**src/rtl/encode_pkg.sv**
```systemverilog
// Shared constants, FSM state encoding and helpers for the LZS output bit packer.
package encode_pkg;

  localparam int IN_WIDTH       = 13;
  localparam int NEED_STR_WIDTH = 4;
  localparam int OUT_WIDTH      = 64;
  localparam int LZF_WIDTH      = 20;

  typedef enum logic [1:0] {
    S_RUN   = 2'd0,
    S_FLUSH = 2'd1,
    S_DONE  = 2'd2
  } state_t;

  // Whole bytes needed to hold `fill` stream bits (fill is at most 63).
  function automatic logic [3:0] bytes_of(input logic [6:0] fill);
    logic [6:0] t;
    t = fill + 7'd7;
    return t[6:3];
  endfunction

endpackage

```
**src/rtl/encode_out_merge.sv**
```systemverilog
// Combinational merge of one right-aligned code into the partial word, MSB-first,
// producing the completed word, the left-aligned spill and the new bit count.
module encode_out_merge
  import encode_pkg::*;
(
  input  logic [OUT_WIDTH-1:0]      acc,
  input  logic [6:0]                fill,
  input  logic [IN_WIDTH-1:0]       code,
  input  logic [NEED_STR_WIDTH-1:0] w,
  output logic [OUT_WIDTH-1:0]      merged,
  output logic [OUT_WIDTH-1:0]      spill,
  output logic [6:0]                sum
);

  localparam int WIN = OUT_WIDTH + IN_WIDTH;

  logic [IN_WIDTH-1:0] code_m;
  logic [WIN-1:0]      window;
  logic [6:0]          shamt;

  // NOTE: every output of this block is assigned on every pass, so no latch is inferred.
  always_comb begin
    code_m = code & ~({IN_WIDTH{1'b1}} << w);
    sum    = fill + 7'(w);
    // Place the code directly below the bits already used; overflow lands in the low 13 bits.
    shamt  = 7'(WIN) - sum;
    window = {acc, {IN_WIDTH{1'b0}}} | ({{OUT_WIDTH{1'b0}}, code_m} << shamt);
    merged = window[WIN-1 -: OUT_WIDTH];
    spill  = {window[IN_WIDTH-1:0], {(OUT_WIDTH-IN_WIDTH){1'b0}}};
  end

endmodule

```
**src/rtl/encode_out.sv**
```systemverilog
// LZS encode output bit packer: packs 0..13-bit codes MSB-first into 64-bit FIFO words,
// closing the stream on flush with a byte-padded, last-marked word.
module encode_out #(
  parameter int IN_WIDTH       = encode_pkg::IN_WIDTH,
  parameter int NEED_STR_WIDTH = encode_pkg::NEED_STR_WIDTH,
  parameter int OUT_WIDTH      = encode_pkg::OUT_WIDTH,
  parameter int LZF_WIDTH      = encode_pkg::LZF_WIDTH
) (
  input  logic                      clk,
  input  logic                      rst,
  input  logic [IN_WIDTH-1:0]       code_data,
  input  logic [NEED_STR_WIDTH-1:0] code_width,
  input  logic                      code_valid,
  output logic                      code_ack,
  input  logic                      flush,
  output logic                      flush_done,
  input  logic                      fo_full,
  output logic [OUT_WIDTH-1:0]      fo_data,
  output logic                      fo_we,
  output logic                      out_last,
  output logic [3:0]                out_bytes,
  output logic [LZF_WIDTH-1:0]      fo_cnt
);

  import encode_pkg::*;

  state_t               state;
  logic [OUT_WIDTH-1:0] acc;
  logic [6:0]           fill;
  logic [OUT_WIDTH-1:0] merged;
  logic [OUT_WIDTH-1:0] spill;
  logic [6:0]           sum;
  logic                 completes;

  encode_out_merge u_merge (
    .acc    (acc),
    .fill   (fill),
    .code   (code_data),
    .w      (code_width),
    .merged (merged),
    .spill  (spill),
    .sum    (sum)
  );

  assign completes = (sum >= 7'd64);
  // fo_full only matters for the code that would complete a word.
  assign code_ack  = code_valid && (state == S_RUN) && (!completes || !fo_full);

  // NOTE: sequential state uses non-blocking assignments so all registers update together.
  always_ff @(posedge clk) begin
    if (!rst) begin
      state      <= S_RUN;
      acc        <= '0;
      fill       <= '0;
      fo_data    <= '0;
      fo_we      <= 1'b0;
      out_last   <= 1'b0;
      out_bytes  <= '0;
      fo_cnt     <= '0;
      flush_done <= 1'b0;
    end else begin
      fo_we      <= 1'b0;
      flush_done <= 1'b0;
      case (state)
        S_RUN: begin
          if (code_ack) begin
            if (completes) begin
              fo_data   <= merged;
              fo_we     <= 1'b1;
              out_bytes <= 4'd8;
              out_last  <= 1'b0;
              fo_cnt    <= fo_cnt + 1'b1;
              acc       <= spill;
              fill      <= sum - 7'd64;
            end else begin
              acc  <= merged;
              fill <= sum;
            end
          end else if (flush && !code_valid) begin
            state <= S_FLUSH;
          end
        end
        S_FLUSH: begin
          if (!fo_full) begin
            fo_data    <= acc;
            fo_we      <= 1'b1;
            out_bytes  <= bytes_of(fill);
            out_last   <= 1'b1;
            fo_cnt     <= fo_cnt + 1'b1;
            acc        <= '0;
            fill       <= '0;
            flush_done <= 1'b1;
            state      <= S_DONE;
          end
        end
        S_DONE: begin
          if (!flush) state <= S_RUN;
        end
        default: state <= S_RUN;
      endcase
    end
  end

endmodule
```
**config.mk**
```make
export PLATFORM = asap7
export DESIGN_NAME = encode_out
export DESIGN_NICKNAME = d
export VERILOG_FILES = /design/src/rtl/encode_pkg.sv /design/src/rtl/encode_out_merge.sv /design/src/rtl/encode_out.sv
export SDC_FILE = /design/constraint.sdc
export NUM_CORES = 1
export LEC_CHECK = 0
export BUFFER_PORTS_ARGS = -buffer_cell BUFx2_ASAP7_75t_R
export CAP_MARGIN = 20
export CORE_AREA = 1.5 1.5 16.1 16.3
export CORNER = TC
export CTS_CLUSTER_SIZE = 10
export DETAILED_ROUTE_END_ITERATION = 12
export DIE_AREA = 0 0 17.6 17.8
export PLACE_DENSITY_LB_ADDON = 0.15
export SKIP_LAST_GASP = 1
export SLEW_MARGIN = 15
export SYNTH_ARGS = -nofsm -noshare
export SYNTH_HDL_FRONTEND = slang
export SYNTH_SLANG_ARGS = --single-unit
```
**constraint.sdc**
```tcl
# times in ps, capacitances in fF
create_clock -name clk -period 725 [get_ports clk]
set_clock_uncertainty 20 [all_clocks]
set_input_delay 108.75 -clock clk [delete_from_list [all_inputs] [get_ports clk]]
set_output_delay 108.75 -clock clk [all_outputs]
set_load 3 [all_outputs]
```
Word level (Yosys, flattened, before mapping)

Cells that the tools add are included.

Bits in registers: 164
Bits in latches: 0
Memory bits (writable): 0
ROM bits: 0
Bits of input ports: 22
Output and inout bits: 92
Word-level logic and storage cells: 74
Memories: 0

Add/sub/neg operators: 5
Multiply operators: 0
Divide/modulo/power cells: 0
Order comparisons: 1
Equal/unequal tests: 8
Shifts and indexed selects: 2
Mux-type cells: 33
Bitwise gates (word level): 3
Reduce and logical (&&, ||, !) cells: 13

Operators with widths:

| kind                                                      | number |
|---|---|
| 2-to-1 mux 64 bit                                         | 6 |
| one-hot mux 64 bit (2 select lines)                       | 2 |
| OR 77 bit                                                 | 1 |
| << shifter 13 x 7 -> 77 bit                               | 1 |
| 2-to-1 mux 20 bit                                         | 3 |
| one-hot mux 20 bit (2 select lines)                       | 1 |
| 2-to-1 mux 7 bit                                          | 3 |
| adder 20 x 1 -> 20 bit (second input constant)            | 1 |
| one-hot mux 7 bit (2 select lines)                        | 1 |
| bitwise AND 13 bit                                        | 1 |
| NOT 13 bit                                                | 1 |
| << shifter 13 x 4 -> 13 bit (first input constant)        | 1 |
| 2-to-1 mux 4 bit                                          | 3 |
| != test 2 bit (second input constant)                     | 5 |
| 2-to-1 mux 2 bit                                          | 4 |
| one-hot mux 4 bit (2 select lines)                        | 1 |
| AND reduction 4 bit                                       | 2 |
| adder 7 x 3 -> 7 bit (second input constant)              | 1 |
| adder 7 x 4 -> 7 bit                                      | 1 |
| greater-or-equal comparator 7 bit (second input constant) | 1 |
| subtractor 7 bit (first input constant)                   | 1 |
| subtractor 7 bit (second input constant)                  | 1 |
| 2-to-1 mux 1 bit                                          | 6 |
| one-hot mux 2 bit (3 select lines)                        | 1 |
| other kinds (11)                                          | 16 |

Depth between registers and ports, before layout

Gate-level depths: netlist of the first run.

Depth in word-level cells: 8
Gate-level depth with buffers: 14
Gate-level depth less buffers: 12

Hierarchy

A second synthesis of the first run with hierarchy kept.

Cell total of the unflattened synthesis: 1,528
Area total of the unflattened synthesis: 170.411 um^2

Modules (own cells, without submodules):

| module           | times used | cells an instance | area each (um^2) | seq. area each (um^2) |
|---|---|---|---|---|
| encode_out       | 1          | 1,145             | 133.276          | 47.531 |
| encode_out_merge | 1          | 383               | 37.135           | 0.000 |

Worst setup path after synthesis of the first run

Ideal clock, no wire load.

Kind: input to register
From: input code_width[0]
To: register fo_cnt[19]
Setup time: 14.8 ps
Arrival: 546.6 ps
Required time: 690.2 ps
Path slack: 143.6 ps
Stages on the path: 13
Buffers on the path: 2
Cells stage by stage: BUFx2 -> NAND2x1 -> FAx1 -> NOR2x1 -> AO221x1 -> AO211x2 -> AO221x1 -> BUFx6f -> OR4x1 -> OR5x1 -> OR3x1 -> XNOR2x1 -> AND2x4

Cells in the longest elaborated chain, start to end: 7
Elaborated cells between the ends (all ways): 8
Classes of those cells: add/sub (1); order compare (1); eq/ne (2); reduce/logical (4)

RTL lines:

| item                                   | RTL line               | text |
|---|---|---|
| start, declared                        | encode_out.sv:12       | `input logic [NEED_STR_WIDTH-1:0] code_width,` |
| adder 7 x 4 -> 7 bit *                 | encode_out_merge.sv:24 | `sum = fill + 7'(w);` |
| greater-or-equal comparator 7 bit *    | encode_out.sv:45       | `assign completes = (sum >= 7'd64);` |
| logical NOT 1 bit                      | encode_out.sv:47       | `assign code_ack = code_valid && (state == S_RUN) && (!completes \|\| !fo_full);` |
| logical OR 1 bit                       | encode_out.sv:47       |  |
| logical AND 1 bit                      | encode_out.sv:47       |  |
| != test 2 bit (no source line)         | -                      |  |
| AND reduction 4 bit (no source line) * | -                      |  |
| end signal, assigned                   | encode_out.sv:72       | `fo_cnt <= fo_cnt + 1'b1;` |
| end signal, assigned                   | encode_out.sv:89       | `fo_cnt <= fo_cnt + 1'b1;` |
| end, declared                          | encode_out.sv:22       | `output logic [LZF_WIDTH-1:0] fo_cnt` |

Every way passes the cells marked *; elsewhere a longest branch is shown, timed or not.
A chain may end at the register's enable or synchronous reset.

Final worst setup path of the first run

From: register fill[0]
To: register fo_data[11]

Cells in the longest elaborated chain, start to end: 7
Elaborated cells between the ends (all ways): 14
Classes of those cells: add/sub (2); order compare (1); eq/ne (2); shift (1); mux (3); bitwise (1); reduce/logical (4)

RTL lines:

| item                                                                              | RTL line                                 | text |
|---|---|---|
| start, declared                                                                   | encode_out.sv:29                         | `logic [6:0] fill;` |
| start signal, assigned                                                            | encode_out.sv:74                         | `fill <= sum - 7'd64;` |
| start signal, assigned                                                            | encode_out.sv:77                         | `fill <= sum;` |
| adder 7 x 4 -> 7 bit *                                                            | encode_out_merge.sv:24                   |  |
| subtractor 7 bit / greater-or-equal comparator 7 bit (equally long branches)      | encode_out_merge.sv:26, encode_out.sv:45 |  |
| << shifter 13 x 7 -> 77 bit / logical NOT 1 bit (equally long branches)           | encode_out_merge.sv:27, encode_out.sv:47 |  |
| OR 77 bit / logical OR 1 bit (equally long branches)                              | encode_out_merge.sv:27, encode_out.sv:47 |  |
| 2-to-1 mux 64 bit / logical AND 1 bit (equally long branches)                     | encode_out.sv:67, encode_out.sv:47       |  |
| 2-to-1 mux 64 bit / != test 2 bit (equally long branches)                         | -                                        |  |
| one-hot mux 64 bit (2 select lines) / AND reduction 4 bit (equally long branches) | -                                        |  |
| end signal, assigned                                                              | encode_out.sv:68                         | `fo_data <= merged;` |
| end, declared                                                                     | encode_out.sv:18                         | `output logic [OUT_WIDTH-1:0] fo_data,` |

Every way passes the cells marked *; elsewhere a longest branch is shown, timed or not. The select of a mux whose other input is x is not followed.

==> results of run 1 <==
-- cell type report --
cell class              instances  area [um^2]  share of cell area [%]
multi-input cells             611         65.1                    47.5
flip-flops and latches        163         47.5                    34.7
repair buffers                120         8.97                    6.55
inverters                     137         6.01                    4.39
clock buffers                  26         5.38                    3.93
well taps                     108         3.15                    2.30
clock inverters                 6        0.816                   0.596
-- how the worst max path moves through the flow --
stage                   to  slack (ps)  cells past startpoint
2_1_floorplan   fo_cnt[19]         144                     13
3_5_place_dp   fo_data[11]          55                     11
6_report       fo_data[11]          92                     11
4_1_cts        fo_data[11]          98                     11
5_1_grt        fo_data[11]          73                     11
3_3_place_gp   fo_data[11]          68                     11
-- registers in the layout (all words and copies together) (netlist names) --
name        flops
flush_done      1
acc            64
state           2
out_bytes       4
fo_data        64
fo_we           1
fo_cnt         20
out_last        1
fill            6
-- stage by stage --
step | cells | area, um^2 | hold WS (ps) | power [mW]
6_report | 1171 | 137 | 31.9 | 0.819
5_1_grt | 1171 | 137 | 33.0 | 0.836
4_1_cts | 1171 | 137 | 31.7 | 0.816
3_5_place_dp | 1139 | 131 | 31.8 | 0.557
3_3_place_gp | 1139 | 131 | 30.5 | 0.556
2_1_floorplan | 974 | 123 | 29.5 | 0.527
-- report_power, final --
part | internal (mW) | switching, mW
Combinational | 0.101 | 0.154
Sequential | 0.289 | 0.00918
Clock | 0.159 | 0.107
Total | 0.549 | 0.270
-- worst max-delay path, delay by kind of cell (launching register included) --
family | cells | cell delay [ps]
AOI/OAI and AO/OA | 5 | 146
xor gates and xnor gates | 1 | 58
adders and majority gates | 1 | 129
buffers and inverters | 2 | 128
DFF | 1 | 67
and+or+nand+nor | 2 | 58
-- routing by layer --
metal | share of wire (%) | up-vias
M1 | - | 3553
M2 | 40 | 4964
M3 | 47 | 583
M4 | 9.7 | 93
M5 | 2.8 | 0
M6 | 0 | 0
M7 | 0 | -
-- logic make-up after synthesis --
family / after synthesis / share of synthesized area [%]
xor gates and xnor gates: 21 / 2.74
DFF: 163 / 38.5
and+or+nand+nor: 290 / 21.1
adders and majority gates: 1 / 0.165
AOI/OAI and AO/OA: 299 / 28.7
buffers and inverters: 200 / 8.76
-- cell usage after synthesis, types with 2 or more instances --
master | n | area [um^2]
AO32x1 | 39 | 4.55
AOI22x1 | 5 | 0.729
AO21x1 | 41 | 3.59
OR5x1 | 4 | 0.467
OAI21x1 | 21 | 2.45
NAND2x1 | 90 | 7.87
AOI21x1 | 20 | 2.33
AO33x2 | 2 | 0.292
BUFx6f | 3 | 0.437
OR2x2 | 15 | 1.31
OA211x2 | 77 | 8.98
AND3x1 | 53 | 4.64
AO221x1 | 4 | 0.583
NOR2x1 | 22 | 1.92
OAI22x1 | 24 | 3.50
NAND3x1 | 4 | 0.642
BUFx2 | 60 | 4.37
AO211x2 | 2 | 0.467
OA21x2 | 41 | 4.18
INVx1 | 136 | 5.95
AND2x2 | 38 | 3.32
DFFHQNx1 | 163 | 47.5
AND4x1 | 7 | 0.714
AOI211x1 | 9 | 1.57
AO22x1 | 6 | 0.787
OR3x1 | 49 | 4.29
OR4x1 | 6 | 0.612
OA22x2 | 3 | 0.437
XOR2x2 | 4 | 0.642
XNOR2x2 | 16 | 2.57
==> impl_results.md, run 1 <==
- RSZ-0062 raised after global routing: no
- Final WS setup: 92.1 ps
- CP Data Required Time: a little under 800 ps
- Grt total ovfl: 0
- R2R Setup Slk: between 90 and 100 ps
- Peak supply drop: 2020 uV
- Commonest non-fill, non-tap cell in the layout: DFFHQNx1
- IO Count: roughly 110
- Share of layout cells above drive strength 1: 33.5%
- Worst slack, placed: roughly 55 ps
- Min-delay src: acc[6]
- Crit path time final: 633 ps
- CP Launch Type: register
- CP most frequent cell: INVx1
- Filler cells: 1181
- Wire length on M2: approximately 1.1 mm
- Global routing's busiest layer: M2
- DRC viols: 0
- Hold Vio Cnt, Final: 0
- Initial Util: 58.1%
- Hpwl dp: 1.93 mm
- Critical path fanouts, max: 17
- Final worst-path cycle share: 87.3%
- Pwr Density: 5980 nW/um^2
- Largest net degree at the start of global routing: 123
- Cts bufs inserted: 17
- Reg2reg end: fo_data[11]
- Avg Vias per Cell: just under 8
- Die Wd: 17.6 um
- Worst path max stage delay: roughly 130 ps
- Headroom to the max-slew limit: 1.90%
- Clk slew on worst S/H paths: 18 ps
- NumNets Final: 1073
- Post-synthesis cell area: 123 um^2
- WL M4: 256 um
- Cells on Worst Hold Path: 1
- DR WL/cell: roughly 2.2 um
- Status: completed
- HP Class: reg2reg
- Distinct cells, synth: 40
- Post-detailed-route count of antenna-violating nets: 0
- Grt M4 use: 2.99%
- Clock root buffer master: BUFx4
- Crit path launch: fill[0]
- Worst skew pair latency: 88 ps
- Length of the first detailed-routing pass in iterations: 5
- Final wirelength: roughly 2.6 mm
- Core Util, Final: 64.4%
- First-pass GRT wire length: 4.10 mm
- Slowest cell on the critical path: FAx1
- # setup viols final: 0
- Worst Reg-to-Reg Cells: 11
- N_diodes: 0
- CP Class: reg2reg
- Leak Pwr: 129 nW
- Hold buffer count at CTS: 0
- Slew Viols, Final: 0
- GRT Overall Usage: 10.0%
- Actual slew at the worst max-slew pin: ~310 ps
- GP Congestion: approximately 0.56
- Post-Syn Nets: about 1000
- Top FF cell, synth: DFFHQNx1
- Worst path cell trace: INVx1, NAND2x1, FAx1, INVx1, XNOR2x2, AND3x1, AO21x1, AO32x1, AOI22x1, OA211x2, AOI211x1
- Clock Path Buffers: 2
- Setup tns final: 0 ps
- CP Data Arrival Time: 677 ps
- M2 usage: 24.7%
- Port Buffer Count: 113
- Post-CTS setup buffers: 0
- Via count: 9193
- Worst R2R Start: fill[0]
- Max_cap viols: 0
- Most frequent cells in the layout: 163 x DFFHQNx1, 136 x INVx1, 117 x BUFx2
- Async set-reset flop share out of synthesis: 0%
- DR iter-0 viols: approximately 270
- Synth warnings: 1
- Clock sink total: 163
- Core area: 213 um^2
- Cells after Synth: roughly 970
- H-tree lvl count: 4
- Sink of the worst hold path: acc[6]
- Routing usage on M3: 18.9%
- Syn_area_per_cell: 0.127 um^2
- Post-synthesis sequential area ratio: 38.5%
- TritonCTS clock tree: built
- CP endpoint kind: register
- Vias in the first global route: 8073
- Rows: 54
- Die height: 17.8 um
- Achievable frequency: 1580 MHz
- #FFs+latches synth: around 160
- Die ar.: ~310 um^2
- Layout overhead on the synthesized area: 10.9%
- PostCTS Resize Cnt: 0
- Wire length on M3: 1.24 mm
Power figures use the tool's default switching activity.
==> run 2: changes to the inputs <==
--- a/config.mk
+++ b/config.mk
@@ -7,11 +7,12 @@
 export LEC_CHECK = 0
 export BUFFER_PORTS_ARGS = -buffer_cell BUFx2_ASAP7_75t_R
 export CAP_MARGIN = 20
-export CORE_AREA = 1.5 1.5 16.1 16.3
+export CORE_AREA = 1.5 1.5 16 16.2
 export CORNER = TC
+export CTS_BUF_LIST = BUFx8_ASAP7_75t_R
 export CTS_CLUSTER_SIZE = 10
 export DETAILED_ROUTE_END_ITERATION = 12
-export DIE_AREA = 0 0 17.6 17.8
+export DIE_AREA = 0 0 17.5 17.7
 export PLACE_DENSITY_LB_ADDON = 0.15
 export SKIP_LAST_GASP = 1
 export SLEW_MARGIN = 15
==> impl_results.md, run 2 (same netlist as run 1, synthesis figures left out) <==
- Status: completed
- Clock Path Buffers: 2
- Post-CTS setup buffers: 0
- Switching Share: 36.4%
- CP Class: reg2reg
- Filler cells: 1138
- GRT Overall Usage: 10.0%
- DR WL/cell: ~2.2 um
- HP Class: reg2reg
- Critical path fanouts, max: 17
- Post-detailed-route count of antenna-violating nets: 0
- Largest regs: acc: 64 flops, fo_data: 64 flops, fo_cnt: 20 flops
- Clock network power share: around 27%
- Vias in the first global route: 8034
- Via count: 9143
- Clk slew on worst S/H paths: 19 ps
- Hold buffer count at CTS: 0
- Worst path max stage delay: roughly 180 ps
- PostCTS Resize Cnt: 0
- Commonest non-fill, non-tap cell in the layout: DFFHQNx1
- IO Count: 114
- Slew Viols, Final: 0
- Achievable frequency: between 1000 and 1500 MHz
- Final wirelength: 2.62 mm
- Most frequent cells in the layout: 163 x DFFHQNx1, 136 x INVx1, 113 x BUFx2
- Tot Pwr: 0.755 mW
- N_diodes: 0
- Die ar.: roughly 310 um^2
- CP most frequent cell: INVx1
- Pwr Density: 5540 nW/um^2
- Initial Util: 58.5%
- DR iter-0 viols: around 280
- Slowest cell on the critical path: FAx1
- Internal power: about 0.48 mW
- Core area: roughly 210 um^2
- Largest net degree at the start of global routing: 123
- Avg Vias per Cell: 7.80
- Sw power: 0.275 mW
- Seq pwr share: 39.3%
- Layout overhead on the synthesized area: 10.3%
- Crit path launch: fill[0]
- Die Wd: roughly 18 um
- Cts bufs inserted: 17
- DRC viols: 0
- First-pass GRT wire length: 4.10 mm
- Worst hold slack: about 32 ps
- Actual slew at the worst max-slew pin: between 300 and 400 ps
- Fin cells: around 1.2k
- Hpwl dp: 1.93 mm
- Max_cap viols: 0
- Share of layout cells above drive strength 1: 33.6%
- Peak supply drop: 1910 uV
- NumNets Final: 1074
- CP Data Arrival Time: 709 ps
- Worst path cell trace: INVx1, NAND2x1, FAx1, INVx1, XNOR2x2, AND3x1, AO21x1, AO32x1, AOI22x1, OA211x2, AOI211x1
- Final WS setup: 41.7 ps
- Clock root buffer master: BUFx8
- Die height: 17.7 um
- RSZ-0062 raised after global routing: no
- Length of the first detailed-routing pass in iterations: 4
- GP Congestion: 0.574
- Worst slack, placed: -0.780 ps
- Leak Pwr: 126 nW
- CP endpoint kind: register
- Headroom to the max-slew limit: around 1.9%
- TritonCTS clock tree: built
- Clock sink total: approximately 160
- Worst R2R Start: fill[0]
- Gate power share: 33.6%
- Rows: 54
- Port Buffer Count: around 110
- # setup viols final: 0
- Final worst-path cycle share: 94.3%
- CP Launch Type: register
- Crit path time final: 683 ps
- CP Data Required Time: 751 ps
- Grt total ovfl: 0
- Hold Vio Cnt, Final: 0
- Min-delay src: acc[11]
- R2R Setup Slk: 42 ps
- Placed cells: 1140
- H-tree lvl count: 4
- Worst skew pair latency: between 60 and 70 ps
[run 2: critical path, delay by kind of cell (launching register included)]
| family | cells | cell delay, ps |
|---|---|---|
| adder cells (fa/ha/maj) | 1 | 178 |
| AO/OA/AOI/OAI | 5 | 139 |
| buffers and inverters | 2 | 135 |
| flip-flops | 1 | 67 |
| XOR/XNOR | 1 | 61 |
| AND/OR/NAND/NOR | 2 | 58 |
[run 2: area by class of cell]
type | count | area (um^2) | area share (%)
inverters | 137 | 6.01 | 4.41
multi-input cells | 611 | 65.1 | 47.8
clock inverters | 15 | 2.32 | 1.70
flip-flops and latches | 163 | 47.5 | 34.9
repair buffers | 121 | 9.11 | 6.69
clock buffers | 17 | 2.97 | 2.18
well taps | 108 | 3.15 | 2.31
[run 2: final timing paths]
kind	end	depth (start not counted)
setup / recovery	fo_data[11]	11
hold / removal	acc[11]	1
setup reg to reg	fo_data[11]	11
hold reg to reg	acc[11]	1
[run 2: power groups by stage]
stage | clock network, mW | registers, mW | logic, mW
floorplan | 0 | 0.305 | 0.222
global placement | 0 | 0.307 | 0.249
detailed placement | 0 | 0.307 | 0.250
CTS | 0.205 | 0.297 | 0.251
global route | 0.213 | 0.297 | 0.263
finish | 0.204 | 0.297 | 0.254
[run 2: metrics by stage]
step | area, um^2 | utilization [%] | setup TNS, ps
after CTS | 136 | 64.6 | 0
after detailed placement | 131 | 62.0 | -0.780
after floorplan | 123 | - | 0
after global placement | 131 | 62.0 | 0
after global routing | 136 | 64.6 | 0
final | 136 | 64.6 | 0
[run 2: layer usage]
metal | global-route usage, % | routed length (um) | vias up
M5 | 2.36 | 79 | 0
M6 | 0 | 0 | 0
M2 | 24.4 | 1030 | 4916
M1 | - | - | 3555
M4 | 2.83 | 246 | 115
M7 | 0 | 0 | -
M3 | 19.5 | 1260 | 557
==> run 3: changes to the inputs <==
--- a/config.mk
+++ b/config.mk
@@ -5,7 +5,7 @@
 export SDC_FILE = /design/constraint.sdc
 export NUM_CORES = 1
 export LEC_CHECK = 0
-export BUFFER_PORTS_ARGS = -buffer_cell BUFx2_ASAP7_75t_R
+export BUFFER_PORTS_ARGS = -buffer_cell BUFx3_ASAP7_75t_R
 export CAP_MARGIN = 20
 export CORE_AREA = 1.5 1.5 16 16.2
 export CORNER = TC
==> impl_results.md, run 3 (same netlist as run 1, synthesis figures left out) <==
- Clock sink total: about 160
- Share of layout cells above drive strength 1: 33.5%
- Slew Viols, Final: 0
- Peak supply drop: 1890 uV
- DR iter-0 viols: 379
- Status: completed
- Post-detailed-route count of antenna-violating nets: 0
- # setup viols final: 0
- Gate power share: roughly 34%
- Die ar.: 310 um^2
- Setup tns final: 0 ps
- Seq pwr share: 39.3%
- HP Class: reg2reg
- Clock Path Buffers: 2
- Reg area: approximately 48 um^2
- IO Count: approximately 110
- GP Congestion: 0.562
- Leak Pwr: 133 nW
- Largest regs: acc: 64 flops, fo_data: 64 flops, fo_cnt: 20 flops
- Hold Vio Cnt, Final: 0
- Avg Vias per Cell: 7.76
- PostCTS Resize Cnt: 0
- Core area: 211 um^2
- Filler cells: 1109
- CP Data Arrival Time: 702 ps
- CP Data Required Time: around 750 ps
- NumNets Final: 1073
- CP Launch Type: register
- Internal power: 0.482 mW
- Clock root buffer master: BUFx8
- Headroom to the max-slew limit: 22.5%
- Critical path fanouts, max: 17
- Hold buffer count at CTS: 0
- H-tree lvl count: 4
- Area of the multi-input gates: between 60 and 70 um^2
- Pwr Density: 5470 nW/um^2
- Die Wd: 17.5 um
- Length of the first detailed-routing pass in iterations: 4
- Cts bufs inserted: 17
- Initial Util: between 50% and 60%
- First-pass GRT wire length: 4.09 mm
- Actual slew at the worst max-slew pin: around 250 ps
- Switching Share: 36.3%
- Achievable frequency: 1480 MHz
- Commonest non-fill, non-tap cell in the layout: DFFHQNx1
- Vias in the first global route: 8030
- Sw power: between 0.2 and 0.3 mW
- Final wirelength: 2.59 mm
- Tot Pwr: 0.756 mW
- GRT Overall Usage: 9.98%
- RSZ-0062 raised after global routing: no
- Layout overhead on the synthesized area: 11.8%
- Grt total ovfl: 0
- Max_cap viols: 0
- DR WL/cell: 2.21 um
- Final worst-path cycle share: 93.4%
- Largest net degree at the start of global routing: 123
- Die height: ~18 um
- Post-CTS setup buffers: 0
- Clk slew on worst S/H paths: 20 ps
- Rows: 54
- Most frequent cells in the layout: 163 x DFFHQNx1, 136 x INVx1, 118 x BUFx3
- N_diodes: 0
- DRC viols: 0
- Via count: 9091
- Crit path time final: 677 ps
- TritonCTS clock tree: built
- CP Class: reg2reg
- Clock network power share: 27.0%
- Port Buffer Count: 113
- CP endpoint kind: register
- Worst skew pair latency: approximately 66 ps
- Hpwl dp: 1.93 mm
[run 3: stage by stage]
| step | setup WS, ps | hold slack (ps) | util, % | area (um^2) | instances |
|---|---|---|---|---|---|
| after floorplan | 144 | 29.5 | - | 123 | 974 |
| after global placement | 28.9 | 30.6 | 62.7 | 132 | 1138 |
| after detailed placement | 16.7 | 31.5 | 62.7 | 132 | 1138 |
| after CTS | 53.5 | 31.2 | 65.2 | 138 | 1170 |
| after global routing | 21.0 | 33.2 | 65.4 | 138 | 1171 |
| final | 48.1 | 31.1 | 65.4 | 138 | 1171 |
[run 3: area by class of cell]
class	instances	share of cell area, %
Sequential cell	163	34.4
Tap cell	108	2.28
Multi-Input combinational cell	611	47.2
Inverter	137	4.35
Clock buffer	17	2.15
Clock inverter	15	1.68
Timing Repair Buffer	120	7.94
[run 3: critical path, cell delays in order, from the launching register on]
cell      delay [ps]
DFFHQNx1          67
INVx1             25
NAND2x1           26
FAx1             172
INVx1            107
XNOR2x2           61
AND3x1            31
AO21x1            18
AO32x1            41
AOI22x1           27
OA211x2           40
AOI211x1          15
[run 3: layer usage]
layer / up-vias / share of wire, % / wire (um) / track usage, %
M7: - / 0 / 0 / 0
M4: 104 / 9.3 / 241 / 2.73
M3: 572 / 48 / 1230 / 19.1
M6: 0 / 0.077 / 2 / 0
M2: 4857 / 40 / 1030 / 24.7
M1: 3553 / - / - / -
M5: 5 / 3.1 / 81 / 2.28
[run 3: power groups by stage]
stage / Clock [mW] / Combinational, mW / Sequential [mW]
floorplan: 0 / 0.222 / 0.305
global placement: 0 / 0.251 / 0.307
finish: 0.204 / 0.255 / 0.297
detailed placement: 0 / 0.251 / 0.307
CTS: 0.206 / 0.252 / 0.297
global route: 0.213 / 0.264 / 0.297
[run 3: worst paths after layout]
check | cells past startpoint | to | start | slack (ps)
max | 11 | fo_data[11] | fill[0] | 48
min | 1 | acc[6] | acc[6] | 31
max reg2reg | 11 | fo_data[11] | fill[0] | 48
min reg2reg | 1 | acc[6] | acc[6] | 31
